**src/rtl/adc_pkg.sv**
```systemverilog
// rtl/adc_pkg.sv - shared FSM state type and CSR constants for the ADC sample reader
package adc_pkg;

    typedef enum logic [3:0] {
        ST_IDLE,
        ST_IER,
        ST_RUN,
        ST_WAIT_IRQ,
        ST_RD,
        ST_RD_WAIT,
        ST_PUSH,
        ST_ACK,
        ST_HALT
    } adc_state_t;

    localparam logic [6:0] SS_IER_ADDR  = 7'd64;
    localparam logic [6:0] SS_ISR_ADDR  = 7'd65;
    localparam logic       SEQ_CMD_ADDR = 1'b0;
    localparam logic [2:0] MODE_CONT    = 3'b000;
    localparam logic [2:0] MODE_SINGLE  = 3'b001;

endpackage

```
**src/rtl/adc_sample_reader.sv**
```systemverilog
// rtl/adc_sample_reader.sv - Avalon-MM master that runs the ADC sequencer and streams sample-store slots
//
// Ports:
//   clock_clk, reset_sink_reset_n : clock, asynchronous active-low reset
//   start, stop                   : one-cycle control pulses
//   seq_*                         : sequencer CSR master (write only)
//   ss_*                          : sample-store CSR master, ss_irq end-of-sequence interrupt
//   smp_*                         : sample stream (valid/ready), slot index and last-slot flag
//   busy, frame_count             : status
module adc_sample_reader
    import adc_pkg::*;
#(
    parameter int NUM_SLOTS     = 8,
    parameter int SS_RD_LATENCY = 2,
    parameter int CONTINUOUS    = 1
) (
    input  logic        clock_clk,
    input  logic        reset_sink_reset_n,
    input  logic        start,
    input  logic        stop,
    output logic        seq_address,
    output logic        seq_write,
    output logic [31:0] seq_writedata,
    output logic [6:0]  ss_address,
    output logic        ss_read,
    output logic        ss_write,
    output logic [31:0] ss_writedata,
    input  logic [31:0] ss_readdata,
    input  logic        ss_irq,
    output logic        smp_valid,
    input  logic        smp_ready,
    output logic [11:0] smp_data,
    output logic [5:0]  smp_slot,
    output logic        smp_last,
    output logic        busy,
    output logic [15:0] frame_count
);

    localparam logic [5:0] SLOT_LAST = 6'(NUM_SLOTS - 1);
    localparam logic [2:0] LAT_LAST  = 3'(SS_RD_LATENCY - 1);
    localparam logic [2:0] MODE      = (CONTINUOUS != 0) ? MODE_CONT : MODE_SINGLE;

    adc_state_t  state_q, state_d;
    logic [5:0]  slot_q, slot_d;
    logic [2:0]  lat_q, lat_d;
    logic [11:0] data_q, data_d;
    logic [15:0] frame_q, frame_d;
    logic        stop_q, stop_d;

    logic        seq_write_q, seq_write_d;
    logic [31:0] seq_wdata_q, seq_wdata_d;
    logic [6:0]  ss_addr_q, ss_addr_d;
    logic        ss_read_q, ss_read_d;
    logic        ss_write_q, ss_write_d;
    logic [31:0] ss_wdata_q, ss_wdata_d;
    logic        valid_q, valid_d;
    logic        last_q, last_d;
    logic        busy_q, busy_d;

    // Only the 12-bit conversion result is used.
    logic unused_rd_bits;
    assign unused_rd_bits = ^ss_readdata[31:12];

    always_comb begin
        state_d = state_q;
        slot_d  = slot_q;
        lat_d   = lat_q;
        data_d  = data_q;
        frame_d = frame_q;
        stop_d  = stop_q | stop;

        case (state_q)
            ST_IDLE:     if (start) state_d = ST_IER;
            ST_IER:      state_d = ST_RUN;
            ST_RUN:      state_d = ST_WAIT_IRQ;
            ST_WAIT_IRQ: begin
                if (ss_irq) begin
                    slot_d  = 6'd0;
                    state_d = ST_RD;
                end
            end
            ST_RD: begin
                lat_d   = 3'd0;
                state_d = ST_RD_WAIT;
            end
            ST_RD_WAIT: begin
                if (lat_q == LAT_LAST) begin
                    data_d  = ss_readdata[11:0];
                    state_d = ST_PUSH;
                end else begin
                    lat_d = lat_q + 3'd1;
                end
            end
            ST_PUSH: begin
                // smp_valid is registered high for the whole PUSH state.
                if (smp_ready) begin
                    if (slot_q == SLOT_LAST) begin
                        state_d = ST_ACK;
                    end else begin
                        slot_d  = slot_q + 6'd1;
                        state_d = ST_RD;
                    end
                end
            end
            ST_ACK: begin
                frame_d = frame_q + 16'd1;
                // A stop arriving in the ACK cycle still ends after this frame.
                if (stop_q || stop)        state_d = ST_HALT;
                else if (CONTINUOUS != 0)  state_d = ST_WAIT_IRQ;
                else                       state_d = ST_RUN;
            end
            ST_HALT:     state_d = ST_IDLE;
            default:     state_d = ST_IDLE;
        endcase

        if (state_d == ST_IDLE && state_q != ST_IDLE) stop_d = 1'b0;

        // Bus and stream outputs are decoded from the next state so they are
        // registered and line up with the cycle spent in that state.
        seq_write_d = (state_d == ST_RUN) || (state_d == ST_HALT);
        seq_wdata_d = (state_d == ST_RUN) ? {28'd0, MODE, 1'b1} : 32'd0;
        ss_write_d  = (state_d == ST_IER) || (state_d == ST_ACK);
        ss_wdata_d  = ss_write_d ? 32'd1 : 32'd0;
        ss_read_d   = (state_d == ST_RD);
        case (state_d)
            ST_IER:  ss_addr_d = SS_IER_ADDR;
            ST_ACK:  ss_addr_d = SS_ISR_ADDR;
            ST_RD:   ss_addr_d = {1'b0, slot_d};
            default: ss_addr_d = 7'd0;
        endcase
        valid_d = (state_d == ST_PUSH);
        last_d  = (state_d == ST_PUSH) && (slot_d == SLOT_LAST);
        busy_d  = (state_d != ST_IDLE);
    end

    always_ff @(posedge clock_clk or negedge reset_sink_reset_n) begin
        if (!reset_sink_reset_n) begin
            state_q     <= ST_IDLE;
            slot_q      <= 6'd0;
            lat_q       <= 3'd0;
            data_q      <= 12'd0;
            frame_q     <= 16'd0;
            stop_q      <= 1'b0;
            seq_write_q <= 1'b0;
            seq_wdata_q <= 32'd0;
            ss_addr_q   <= 7'd0;
            ss_read_q   <= 1'b0;
            ss_write_q  <= 1'b0;
            ss_wdata_q  <= 32'd0;
            valid_q     <= 1'b0;
            last_q      <= 1'b0;
            busy_q      <= 1'b0;
        end else begin
            state_q     <= state_d;
            slot_q      <= slot_d;
            lat_q       <= lat_d;
            data_q      <= data_d;
            frame_q     <= frame_d;
            stop_q      <= stop_d;
            seq_write_q <= seq_write_d;
            seq_wdata_q <= seq_wdata_d;
            ss_addr_q   <= ss_addr_d;
            ss_read_q   <= ss_read_d;
            ss_write_q  <= ss_write_d;
            ss_wdata_q  <= ss_wdata_d;
            valid_q     <= valid_d;
            last_q      <= last_d;
            busy_q      <= busy_d;
        end
    end

    assign seq_address   = SEQ_CMD_ADDR;
    assign seq_write     = seq_write_q;
    assign seq_writedata = seq_wdata_q;
    assign ss_address    = ss_addr_q;
    assign ss_read       = ss_read_q;
    assign ss_write      = ss_write_q;
    assign ss_writedata  = ss_wdata_q;
    assign smp_valid     = valid_q;
    assign smp_data      = data_q;
    assign smp_slot      = slot_q;
    assign smp_last      = last_q;
    assign busy          = busy_q;
    assign frame_count   = frame_q;

endmodule
```
**config.mk**
```make
export PLATFORM = asap7
export DESIGN_NAME = adc_sample_reader
export DESIGN_NICKNAME = d
export VERILOG_FILES = /design/src/rtl/adc_pkg.sv /design/src/rtl/adc_sample_reader.sv
export SDC_FILE = /design/constraint.sdc
export NUM_CORES = 1
export LEC_CHECK = 0
export ABC_CLOCK_PERIOD_IN_PS = 489
export BUFFER_PORTS_ARGS = -buffer_cell BUFx2_ASAP7_75t_R
export CORE_AREA = 2 2 14 10.7
export CORNER = WC
export DETAILED_ROUTE_END_ITERATION = 8
export DIE_AREA = 0 0 16 12.7
export PLACE_DENSITY = 0.83
export SLEW_MARGIN = 20
export SYNTH_ARGS = -nofsm -noshare
export SYNTH_HDL_FRONTEND = slang
export SYNTH_SLANG_ARGS = --single-unit
```
**constraint.sdc**
```tcl
# times in ps, capacitances in fF
create_clock -name clock_clk -period 489 [get_ports clock_clk]
set_input_delay 24.45 -clock clock_clk [delete_from_list [all_inputs] [get_ports clock_clk]]
set_output_delay 24.45 -clock clock_clk [all_outputs]
set_load 1 [all_outputs]
```
==> Yosys cells after proc, flatten, opt, wreduce, memory -nomap -nowiden <==
Index checks and enable logic that the tools add are counted.
{ "totals": {"regBits": 57, "wordCells": 65, "output_inout_bits": 112, "inputBits": 38} }
{ "classes": {"n_eq_ne": 17, "n_bitwise": 1, "n_addsub": 3, "n_reduce_logical": 12, "mux": 17} }
{ "ops": {"columns": ["op", "n"], "rows": [
  ["$pmux 4 s8", 1],
  ["$eq 4x3->1 const B", 7],
  ["$pmux 7 s3", 1],
  ["$mux 4", 5],
  ["$mux 6", 3],
  ["$add 16x1->16 const B", 1],
  ["$eq 4x2->1 const B", 3],
  ["$eq 6x3->1 const B", 2],
  ["$pmux 6 s2", 1],
  ["$eq 4x1->1 const B", 2],
  ["$logic_not 4->1", 2],
  ["$reduce_bool 4->1", 2],
  ["$add 6x1->6 const B", 1],
  ["$pmux 3 s2", 1],
  ["$eq 4x4->1 const B", 1],
  ["$reduce_and 2->1", 2],
  ["$add 3x1->3 const B", 1],
  ["$eq 3x1->1 const B", 1],
  ["$logic_or 1x1->1", 3],
  ["$mux 1", 3],
  ["$mux 3", 1],
  ["$logic_and 1x1->1", 2],
  ["$mux 2", 1],
  ["$ne 2x2->1 const B", 1],
  ["other kinds (2)", 2]
]} }

==> Depth between registers and ports, before layout <==
Gate-level depths: netlist of the first run.
{ "depth": {"depth_word": 7, "mapped_depth": 10, "ltp_nobuf": 7} }

==> Least setup slack after synthesis of the first run <==
OpenSTA, ideal clock, no wires.
{ "synth_timing": {"path_type": "flip-flop to flip-flop", "from": "reg slot_q[1], in the netlist smp_slot[1]", "to": "reg ss_addr_q[0], in the netlist ss_address[0]", "required_ps": 456.0, "setup_ps": 33.0, "t_arrival_ps": 438.5, "path_stages_with_launch": 10, "setup_slack_ps": 17.6, "cell_sequence": "DFFASRHQNx1 > NOR3x1 > AND2x2 > AO33x2 > BUFx6f > NOR3x2 > AND3x1 > BUFx6f > AO32x1 > BUFx3"} }
{ "synth_via": {"elab_chain_cells": 6} }
{ "synth_rtl": {"columns": ["item", "line", "source"], "rows": [
  ["start: declaration", "adc_sample_reader.sv:44", "logic [5:0] slot_q, slot_d;"],
  ["start signal: assignment", "adc_sample_reader.sv:155", "slot_q <= slot_d;"],
  ["$eq 6x3->1", "adc_sample_reader.sv:97", "if (slot_q == SLOT_LAST) begin"],
  ["$mux 2", "adc_sample_reader.sv:97", null],
  ["$mux 4", "adc_sample_reader.sv:96", "if (smp_ready) begin"],
  ["$pmux 4 s8", "adc_sample_reader.sv:72", "case (state_q)"],
  ["$eq 4x3->1", null, null],
  ["net ss_read_d", "adc_sample_reader.sv:53", "logic ss_read_q, ss_read_d;"],
  ["$pmux 7 s3", "adc_sample_reader.sv:125", "case (state_d)"],
  ["net ss_addr_d[0]", "adc_sample_reader.sv:52", "logic [6:0] ss_addr_q, ss_addr_d;"],
  ["end signal: assignment", "adc_sample_reader.sv:162", "ss_addr_q <= ss_addr_d;"],
  ["end: declaration", "adc_sample_reader.sv:52", null]
]} }
The timed path passes the listed nets, and every way through them passes these cells.
A chain may end at the register's enable or synchronous reset.

==> Final worst setup path of the first run <==
{ "layout_timing": {"from": "reg state_q[0]", "to": "reg ss_addr_q[0], in the netlist ss_address[0]"} }
{ "layout_via": {"elab_chain_cells": 4} }
{ "layout_rtl": {"columns": ["item", "line", "source"], "rows": [
  ["start: declaration", "adc_sample_reader.sv:43", "adc_state_t state_q, state_d;"],
  ["start signal: assignment", "adc_sample_reader.sv:154", "state_q <= state_d;"],
  ["$eq 4x3->1 (tied with other cells)", "adc_sample_reader.sv:72", null],
  ["$pmux 4 s8", "adc_sample_reader.sv:72", null],
  ["$eq 4x3->1 / $eq 4x1->1 (equally long branches)", "adc_sample_reader.sv:125", null],
  ["$pmux 7 s3 *", "adc_sample_reader.sv:125", null]
]} }
Mark *: on every way between the ends. The rest lies on a longest branch, timed or not.

==> results of run 1 <==
layout make-up:
cell class / instances / area share
sequential: 55 / 0.384
multi-input combinational: 139 / 0.271
timing repair buffer: 109 / 0.149
tie: 118 / 0.0951
inverter: 62 / 0.0505
tap: 62 / 0.0333
clock buffer: 6 / 0.0132
clock inverter: 2 / 0.00322
worst max-delay path: stages (launching register included):
cell and delay, ps:
DFFASRHQNx1 139, BUFx2 55, OR3x1 45, OA211x2 60, NOR3x1 29, AND3x1 70, AO32x1 55
report_power, final:
group | internal [W] | switching [W]
Sequential | 0.000126 | 0.0000237
Clock | 0.0000231 | 0.0000327
Combinational | 0.0000980 | 0.0000974
repair_timing:
item	in CTS	in global routing
hold endpoints to repair	60	0
hold buffers	29	0
endpoints found under the setup margin	0	0
metrics by stage:
step | power (W) | hold slack, ps
floorplan | 0.000308 | -3.80
global placement | 0.000341 | 61.1
detailed placement | 0.000345 | 61.3
CTS | 0.000404 | 0.252
global route | 0.000421 | 0.953
finish | 0.000401 | 2.32
worst paths after layout:
check                                   startpoint              end  slack, ps  depth (start not counted)
min in group asynchronous       reset_sink_reset_n   frame_count[4]          3                          4
worst max register to register          state_q[0]    ss_address[0]         14                          6
worst min register to register     frame_count[14]  frame_count[14]         84                          1
worst max-delay path                    state_q[0]    ss_address[0]         14                          6
max in group asynchronous       reset_sink_reset_n       state_q[0]        434                          4
worst min-delay path                          stop           stop_q          2                          4
sequential cells by signal, summed over array words and instances, names as in the netlist, 3 cells and up:
register,cells
frame_count,16
smp_data,12
ss_address,7
smp_slot,6
state_q,4
lat_q,3
logic make-up after synthesis:
kind of cell	Yosys count
buffers and inverters	138
other	2
AOI/OAI and AO/OA	40
xor gates and xnor gates	11
and+or+nand+nor	88
DFF	55
layout by cell type (no fill, tap or decap), drive strengths merged:
cell,count
OR3,12
AOI211,2
AND5,2
AND3,8
AND4,6
NAND2,7
AO33,1
AO21,17
AO22,1
AOI21,3
OAI21,2
OR2,6
TIELO,63
OR4,9
XNOR2,11
NAND3,1
INV,64
DFFASRHQN,55
NOR3,4
OA21,9
BUF,115
OA211,3
NOR2,19
AO32,2
TIEHI,55
AND2,14
routing by layer:
metal | track usage | part of all wire | vias to the layer above | routed length (um)
M4 | 0.0299 | 0.12 | 86 | 114
M3 | 0.113 | 0.47 | 251 | 456
M2 | 0.112 | 0.34 | 1591 | 330
M6 | 0 | 0 | 0 | 0
M5 | 0.0191 | 0.061 | 2 | 59
M1 | - | - | 1166 | -
M7 | 0 | 0 | - | 0
==> qor.yml, run 1 <==
status: "finished, final reports clean"
arrival_ps: 538
synthAdderAreaFrac: 0
die_area_um2: 203
cts.sinks: 55
die_x_um: 16
layout.cells.non_filler: 553
clk_path_buf_depth: 2
avgViaCountPerCell: 5.60
core_um2: 99.9
gp_congestion: 0.545
vias: 3096
rsz0062_at_grt: "no"
slew_headroom: 0.603
fin_crit_sh: 0.971
pre_cts_ws_ps: 16.6
grt_max_degree: 46
avgSynthCellArea_um2: 0.133
synth_area_leaders: "DFFASRHQNx1 47%, BUFx2 11%, INVx1 5.9%"
finalHoldViolations: 0
start_util: 0.444
fillers: 503
root_buffer: "BUFx4"
fin_area_um2: 54.3
grt_pass1_vias: 2908
io_buffers: 66
tns_ps: 0
synth_compound_area_frac: 0.0947
hp-class: "in -> reg"
clk_latency_ps: 86
final_core_util: 0.543
drc: 0
ctsHtreeMaxLevel: 2
fin_worst_skew_ps: 6.80
regArea_um2: 20.8
worstPathRequired_ps: 553
synth_most_common_cell: "BUFx2"
critPathMaxFanout: 7
clock.fmax_mhz: 2110
yosys-top-cells-count: "68 x BUFx2, 60 x INVx1, 55 x DFFASRHQNx1, 18 x NOR2x1, 17 x AO21x1"
num_io_pins: 150
ys_types: 38
drt_iter0_drc: 108
yosys_most_used_dff: "DFFASRHQNx1"
worstMarginPinSlew_ps: 127
async_flop_share: 1.00
drive_gt1_frac: 0.344
grt_pass1_wl_mm: 1.50
fp.dieH_um: 12.7
gr-total-overflow: 0
synth_comb_area_leader: "simple AND/OR/NAND/NOR gates"
finalMaxSlewViolations: 0
fin_crit_ps: 475
rows: 31
peakVddDrop_mv: 2.24
area_growth_syn_to_layout_pct: 22.4
dr.pass1.iters: 4
synth-seq-cells: 55
critPathKind: "reg -> reg"
place_inst: 516
cts_buffers: 5
setup_viol: 0
yosysTopAreaCell: "DFFASRHQNx1"
multi_input_area_um2: 14.7
syn_area_um2: 44.3
synth_top_area_share: 0.470
syn_inst: 334
placed_area_um2: 51.2
grt_usage: 0.0563
yosys.area_share.simple: 0.197
clkTransAtPathRegs_ps: 45
cts_setup_buffers: 0
cts_tree: "done"
maxCapViolCount: 0
dpl.hpwl_um: 787
ant_nets: 0
worstSetupStartpointType: "flop"
ys_seq_area_frac: 0.470
layout_setup_ws_ps: 14.4
leakage_nw: 533
finalNetCount: 528
crit_path_end_kind: "flop"
diodes: 0
avgRoutedWirePerCell_um: 1.74
wl_um: 961
synth_xor_area_frac: 0.0401
power_density_mw_per_mm2: 7400
yosys_warnings: 1
Power figures use the tool's default switching activity.
==> inputs of run 2 (changes only) <==
- ABC_CLOCK_PERIOD_IN_PS: 489 -> 578
- CORE_AREA: 2 2 14 10.7 -> 2 2 13.4 10.2
- DIE_AREA: 0 0 16 12.7 -> 0 0 15.4 12.2
- MAX_ROUTING_LAYER: unset -> M5
- PLACE_DENSITY: 0.83 -> 0.88
- clock period: 489 -> 578 ps (I/O delays scaled with it)
==> qor.yml, run 2 (same netlist as run 1, synthesis figures left out) <==
slew_headroom: 0.614  # was 0.603
regArea_um2: 20.8  # unchanged
cts_setup_buffers: 0  # unchanged
crit_family: "simple AND/OR/NAND/NOR gates"  # unchanged
die_x_um: 15.4  # was 16 um
clk_path_buf_depth: 2  # unchanged
hp-class: "in -> async"  # was in -> reg
drc: 0  # unchanged
critPathKind: "reg -> reg"  # unchanged
ant_nets: 0  # unchanged
setup_viol: 0  # unchanged
rsz0062_at_grt: "no"  # unchanged
cp_slowest_cell: "DFFASRHQNx1"  # unchanged
fin_worst_skew_ps: 6.37  # was 6.80 ps
fin_area_um2: 53.4  # was 54.3 um^2
status: "finished, final reports clean"  # unchanged
fp.dieH_um: 12.2  # was 12.7 um
num_io_pins: 150  # unchanged
maxCapViolCount: 0  # unchanged
die_area_um2: 188  # was 203 um^2
critical_path.reg2reg.endpoint: "smp_last"  # was ss_address[0]
drt_iter0_drc: 52  # was 108
io_buffers: 66  # unchanged
final_cell_mix: "95 x BUFx2, 63 x TIELOx1, 60 x INVx1, 55 x DFFASRHQNx1, 55 x TIEHIx1"  # was 106 x BUFx2, 63 x TIELOx1, 60 x INVx1, 55 x DFFASRHQNx1, 55 x TIEHIx1
leakage_nw: 520  # was 533 nW
largest_reg_flops: 16  # unchanged
ctsHtreeMaxLevel: 2  # unchanged
tns_ps: 0  # unchanged
cp_cell_sequence: "INVx2 -> AND4x1 -> AO21x1 -> NOR3x1 -> INVx2 -> AND5x1 -> AND4x1"  # was BUFx2 -> OR3x1 -> OA211x2 -> NOR3x1 -> AND3x1 -> AO32x1
crit_path_end_kind: "flop"  # unchanged
cts.sinks: 55  # unchanged
worstSetupStartpointType: "flop"  # unchanged
clk_latency_ps: 85  # was 86 ps
wl_um: 939  # was 961 um
finalHoldViolations: 0  # unchanged
worstPathRequired_ps: 637  # was 553 ps
clock.fmax_mhz: 2070  # was 2110 MHz
root_buffer: "BUFx4"  # unchanged
finalNetCount: 518  # was 528
core_um2: 88.8  # was 99.9 um^2
diodes: 0  # unchanged
ctsHoldBuffers: 27  # was 29
dr.pass1.iters: 4  # unchanged
grt_max_degree: 56  # was 46
power_density_mw_per_mm2: 6080  # was 7400 mW/mm^2
pre_cts_ws_ps: 99.3  # was 16.6 ps
drive_gt1_frac: 0.329  # was 0.344
grt_usage: 0.0775  # was 0.0563
r2r_slack_ps: 95  # was 14 ps
clkTransAtPathRegs_ps: 44  # was 45 ps
critical_path_buf_inv_count: 2  # was 1
gp_congestion: 0.669  # was 0.545
fin_crit_sh: 0.836  # was 0.971
rows: 29  # was 31
layout_setup_ws_ps: 94.7  # was 14.4 ps
worstMarginPinSlew_ps: 123  # was 127 ps
grt_pass1_vias: 2910  # was 2,908
grt_pass1_wl_mm: 1.44  # was 1.50 mm
placed_area_um2: 50.1  # was 51.2 um^2
cts_tree: "done"  # unchanged
critPathMaxFanout: 9  # was 7
start_util: 0.499  # was 0.444
cts_buffers: 5  # unchanged
finalMaxSlewViolations: 0  # unchanged
cts_resized: 0
fillers: 461  # was 503
area_growth_syn_to_layout_pct: 20.5  # was 22.4%
final_common_cell: "BUFx2"  # unchanged
rr_worst_depth: 7  # was 6
peakVddDrop_mv: 1.61  # was 2.24 mV
fin_crit_ps: 483  # was 475 ps
vias: 3032  # was 3,096
avgRoutedWirePerCell_um: 1.75  # was 1.74 um
gr-total-overflow: 0  # unchanged
cpPeakStageDelay_ps: 145  # was 139 ps
arrival_ps: 542  # was 538 ps
avgViaCountPerCell: 5.64  # was 5.60
multi_input_area_um2: 14.7  # unchanged
dpl.hpwl_um: 755  # was 787 um
r2r_start: "state_q[0]"  # unchanged
## run 2: report_power, final
group	internal (W)	switching [W]	total, W
combinational	0.0000770	0.0000747	0.000152
clock	0.0000136	0.0000266	0.0000403
sequential	0.000107	0.0000257	0.000133
## run 2: stage by stage
step | instances | hold slack (ps) | power (W) | util
final | 538 | 4.07 | 0.000325 | 0.601
after global routing | 538 | 5.29 | 0.000341 | 0.601
after CTS | 534 | 5.68 | 0.000325 | 0.594
after detailed placement | 500 | 65.7 | 0.000283 | 0.565
after global placement | 500 | 65.4 | 0.000280 | 0.565
after floorplan | 450 | 0.652 | 0.000260 | -
## run 2: cell type report
type | instances | share of cell area
tie cells | 118 | 0.0966
flip-flops and latches | 55 | 0.390
clock inverters | 2 | 0.00300
well taps | 58 | 0.0317
clock buffers | 5 | 0.00956
repair buffers | 99 | 0.142
inverters | 62 | 0.0513
multi-input cells | 139 | 0.275
## run 2: routing by layer
metal / vias up / GRT usage / wire length (um)
M1: 1145 / - / -
M2: 1556 / 0.111 / 303
M3: 240 / 0.113 / 423
M4: 91 / 0.0363 / 122
M5: 0 / 0.0344 / 90
M6: 0 / - / 0
M7: - / - / 0
## run 2: worst reg2reg max path: cells and delay by family, from the launching register on
| kind | cells | stage delay [ps] |
|---|---|---|
| AO/OA/AOI/OAI | 1 | 41 |
| buffers and inverters | 2 | 68 |
| AND/OR/NAND/NOR | 4 | 204 |
| flip-flops | 1 | 145 |
## run 2: worst max path at each step
stage / startpoint / to / slack (ps) / cells past startpoint
after global routing: state_q[2] / smp_last / 79 / 7
final: state_q[0] / smp_last / 95 / 7
after CTS: state_q[0] / smp_last / 94 / 7
after floorplan: smp_slot[1] / ss_address[0] / 107 / 9
after detailed placement: state_q[0] / smp_last / 99 / 7
after global placement: state_q[0] / smp_last / 102 / 7
==> inputs of run 3 (changes only) <==
- ABC_CLOCK_PERIOD_IN_PS: 578 -> 498
- CORE_AREA: 2 2 13.4 10.2 -> 2 2 13.5 10.3
- DIE_AREA: 0 0 15.4 12.2 -> 0 0 15.5 12.3
- PLACE_DENSITY: 0.88 -> 0.86
- clock period: 578 -> 498 ps (I/O delays scaled with it)
==> qor.yml, run 3 (same netlist as run 1, synthesis figures left out) <==
status: "finished, final reports clean"  # unchanged
cts_buffers: 5  # unchanged
placed_area_um2: 50.8  # was 50.1 um^2
largest_reg_flops: 16  # unchanged
rsz0062_at_grt: "no"  # unchanged
diodes: 0  # unchanged
drive_gt1_frac: 0.343  # was 0.329
worstSetupStartpointType: "flop"  # unchanged
critPathMaxFanout: 7  # was 9
cp_slowest_cell: "DFFASRHQNx1"  # unchanged
ctsHtreeMaxLevel: 2  # unchanged
leakage_nw: 539  # was 520 nW
avgViaCountPerCell: 5.50  # was 5.64
worstMarginPinSlew_ps: 106  # was 123 ps
grt_max_degree: 56  # unchanged
final_common_cell: "BUFx2"  # unchanged
dpl.hpwl_um: 759  # was 755 um
cts_setup_buffers: 0  # unchanged
final_cell_mix: "104 x BUFx2, 63 x TIELOx1, 60 x INVx1, 55 x DFFASRHQNx1, 55 x TIEHIx1"  # was 95 x BUFx2, 63 x TIELOx1, 60 x INVx1, 55 x DFFASRHQNx1, 55 x TIEHIx1
wl_um: 951  # was 939 um
gr-total-overflow: 0  # unchanged
clock.fmax_mhz: 2100  # was 2070 MHz
clk_path_buf_depth: 2  # unchanged
fin_worst_skew_ps: 5.52  # was 6.37 ps
avgRoutedWirePerCell_um: 1.73  # was 1.75 um
root_buffer: "BUFx4"  # unchanged
cts_tree: "done"  # unchanged
fp.dieH_um: 12.3  # was 12.2 um
drc: 0  # unchanged
gp_congestion: 0.656  # was 0.669
crit_family: "simple AND/OR/NAND/NOR gates"  # unchanged
dr.pass1.iters: 3  # was 4
crit_path_end_kind: "flop"  # unchanged
finalMaxSlewViolations: 0  # unchanged
cts_resized: 0  # unchanged
drt_iter0_drc: 86  # was 52
vias: 3027  # was 3,032
worstPathRequired_ps: 556  # was 637 ps
finalNetCount: 527  # was 518
slew_headroom: 0.669  # was 0.614
io_buffers: 66  # unchanged
maxCapViolCount: 0  # unchanged
grt_pass1_vias: 2877  # was 2,910
rows: 30  # was 29
crit_start: "state_q[0]"  # unchanged
ant_nets: 0  # unchanged
setup_viol: 0  # unchanged
ctsHoldBuffers: 27  # unchanged
die_area_um2: 191  # was 188 um^2
fin_crit_sh: 0.955  # was 0.836
die_x_um: 15.5  # was 15.4 um
clkTransAtPathRegs_ps: 45  # was 44 ps
fin_crit_ps: 476  # was 483 ps
hp-class: "in -> reg"  # was in -> async
cp_cell_sequence: "BUFx2 -> OR3x1 -> OA211x2 -> NOR3x1 -> AND3x1 -> AO32x1"  # was INVx2 -> AND4x1 -> AO21x1 -> NOR3x1 -> INVx2 -> AND5x1 -> AND4x1
fin_area_um2: 54.5  # was 53.4 um^2
peakVddDrop_mv: 1.98  # was 1.61 mV
critical_path_buf_inv_count: 1  # was 2
clk_latency_ps: 85  # about the same
finalHoldViolations: 0  # unchanged
power_density_mw_per_mm2: 7300  # was 6080 mW/mm^2
r2r_start: "state_q[0]"  # unchanged
grt_pass1_wl_mm: 1.43  # was 1.44 mm
start_util: 0.478  # was 0.499
tns_ps: 0  # unchanged
arrival_ps: 534  # was 542 ps
grt_usage: 0.0759  # was 0.0775
area_growth_syn_to_layout_pct: 23.0  # was 20.5%
min_from: "stop"
cts.sinks: 55  # unchanged
core_um2: 92.7  # was 88.8 um^2
critPathKind: "reg -> reg"  # unchanged
num_io_pins: 150  # unchanged
cpPeakStageDelay_ps: 138  # was 145 ps
==> run 3: changes by cell type in the layout (fill, tap and decap cells not counted) <==
cell     previous run  this run
BUFx2              95       104
INVx4               1         0
INVx6               0         1
INVx3               1         0
BUFx10              0         2
BUFx12              1         0
BUFx12f             1         2
==> run 3: layout make-up <==
type | instances | area, um^2
repair buffers | 108 | 8.28
tie cells | 118 | 5.16
well taps | 60 | 1.75
multi-input cells | 139 | 14.7
clock buffers | 7 | 0.919
inverters | 62 | 2.74
clock inverters | 1 | 0.117
fillers | 503 | 38.2
flip-flops and latches | 55 | 20.8
==> run 3: through the flow <==
step / util / setup slack (ps) / instances / hold WS, ps / total power [W]
final: 0.588 / 22.2 / 550 / 4.67 / 0.000398
after global routing: 0.588 / 8.68 / 550 / 5.64 / 0.000416
after CTS: 0.580 / 23.1 / 545 / 2.34 / 0.000398
after detailed placement: 0.547 / 27.3 / 510 / 61.9 / 0.000335
after global placement: 0.547 / 31.2 / 510 / 61.5 / 0.000332
after floorplan: - / 26.6 / 450 / -3.35 / 0.000302
==> run 3: path summary, 6_finish.rpt <==
kind                              endpoint  slack, ps  cells past startpoint
max in group asynchronous         lat_q[0]        430                      5
setup reg to reg             ss_address[0]         22                      6
hold reg to reg            frame_count[15]         86                      1
setup / recovery             ss_address[0]         22                      6
hold / removal                      stop_q          5                      4
min in group asynchronous   frame_count[7]         27                      5
==> run 3: power breakdown <==
part	internal (W)	switching [W]	leakage (nW)	total, W
clock	0.0000287	0.0000322	18.9	0.0000609
combinational	0.0000947	0.0000934	406	0.000189
sequential	0.000124	0.0000247	114	0.000149
total	0.000247	0.000150	539	0.000398
==> run 3: worst min-delay path: stages <==
cell	delay, ps
BUFx2	24
BUFx2	27
INVx1	21
AOI21x1	19
==> run 3: metal layers <==
metal  routed length (um)  part of all wire  global-route usage
M2                    338              0.36               0.117
M3                    411              0.43               0.106
M4                    121              0.13              0.0353
M5                     80             0.084              0.0293
M6                      0                 0                   -
M7                      0                 0                   -
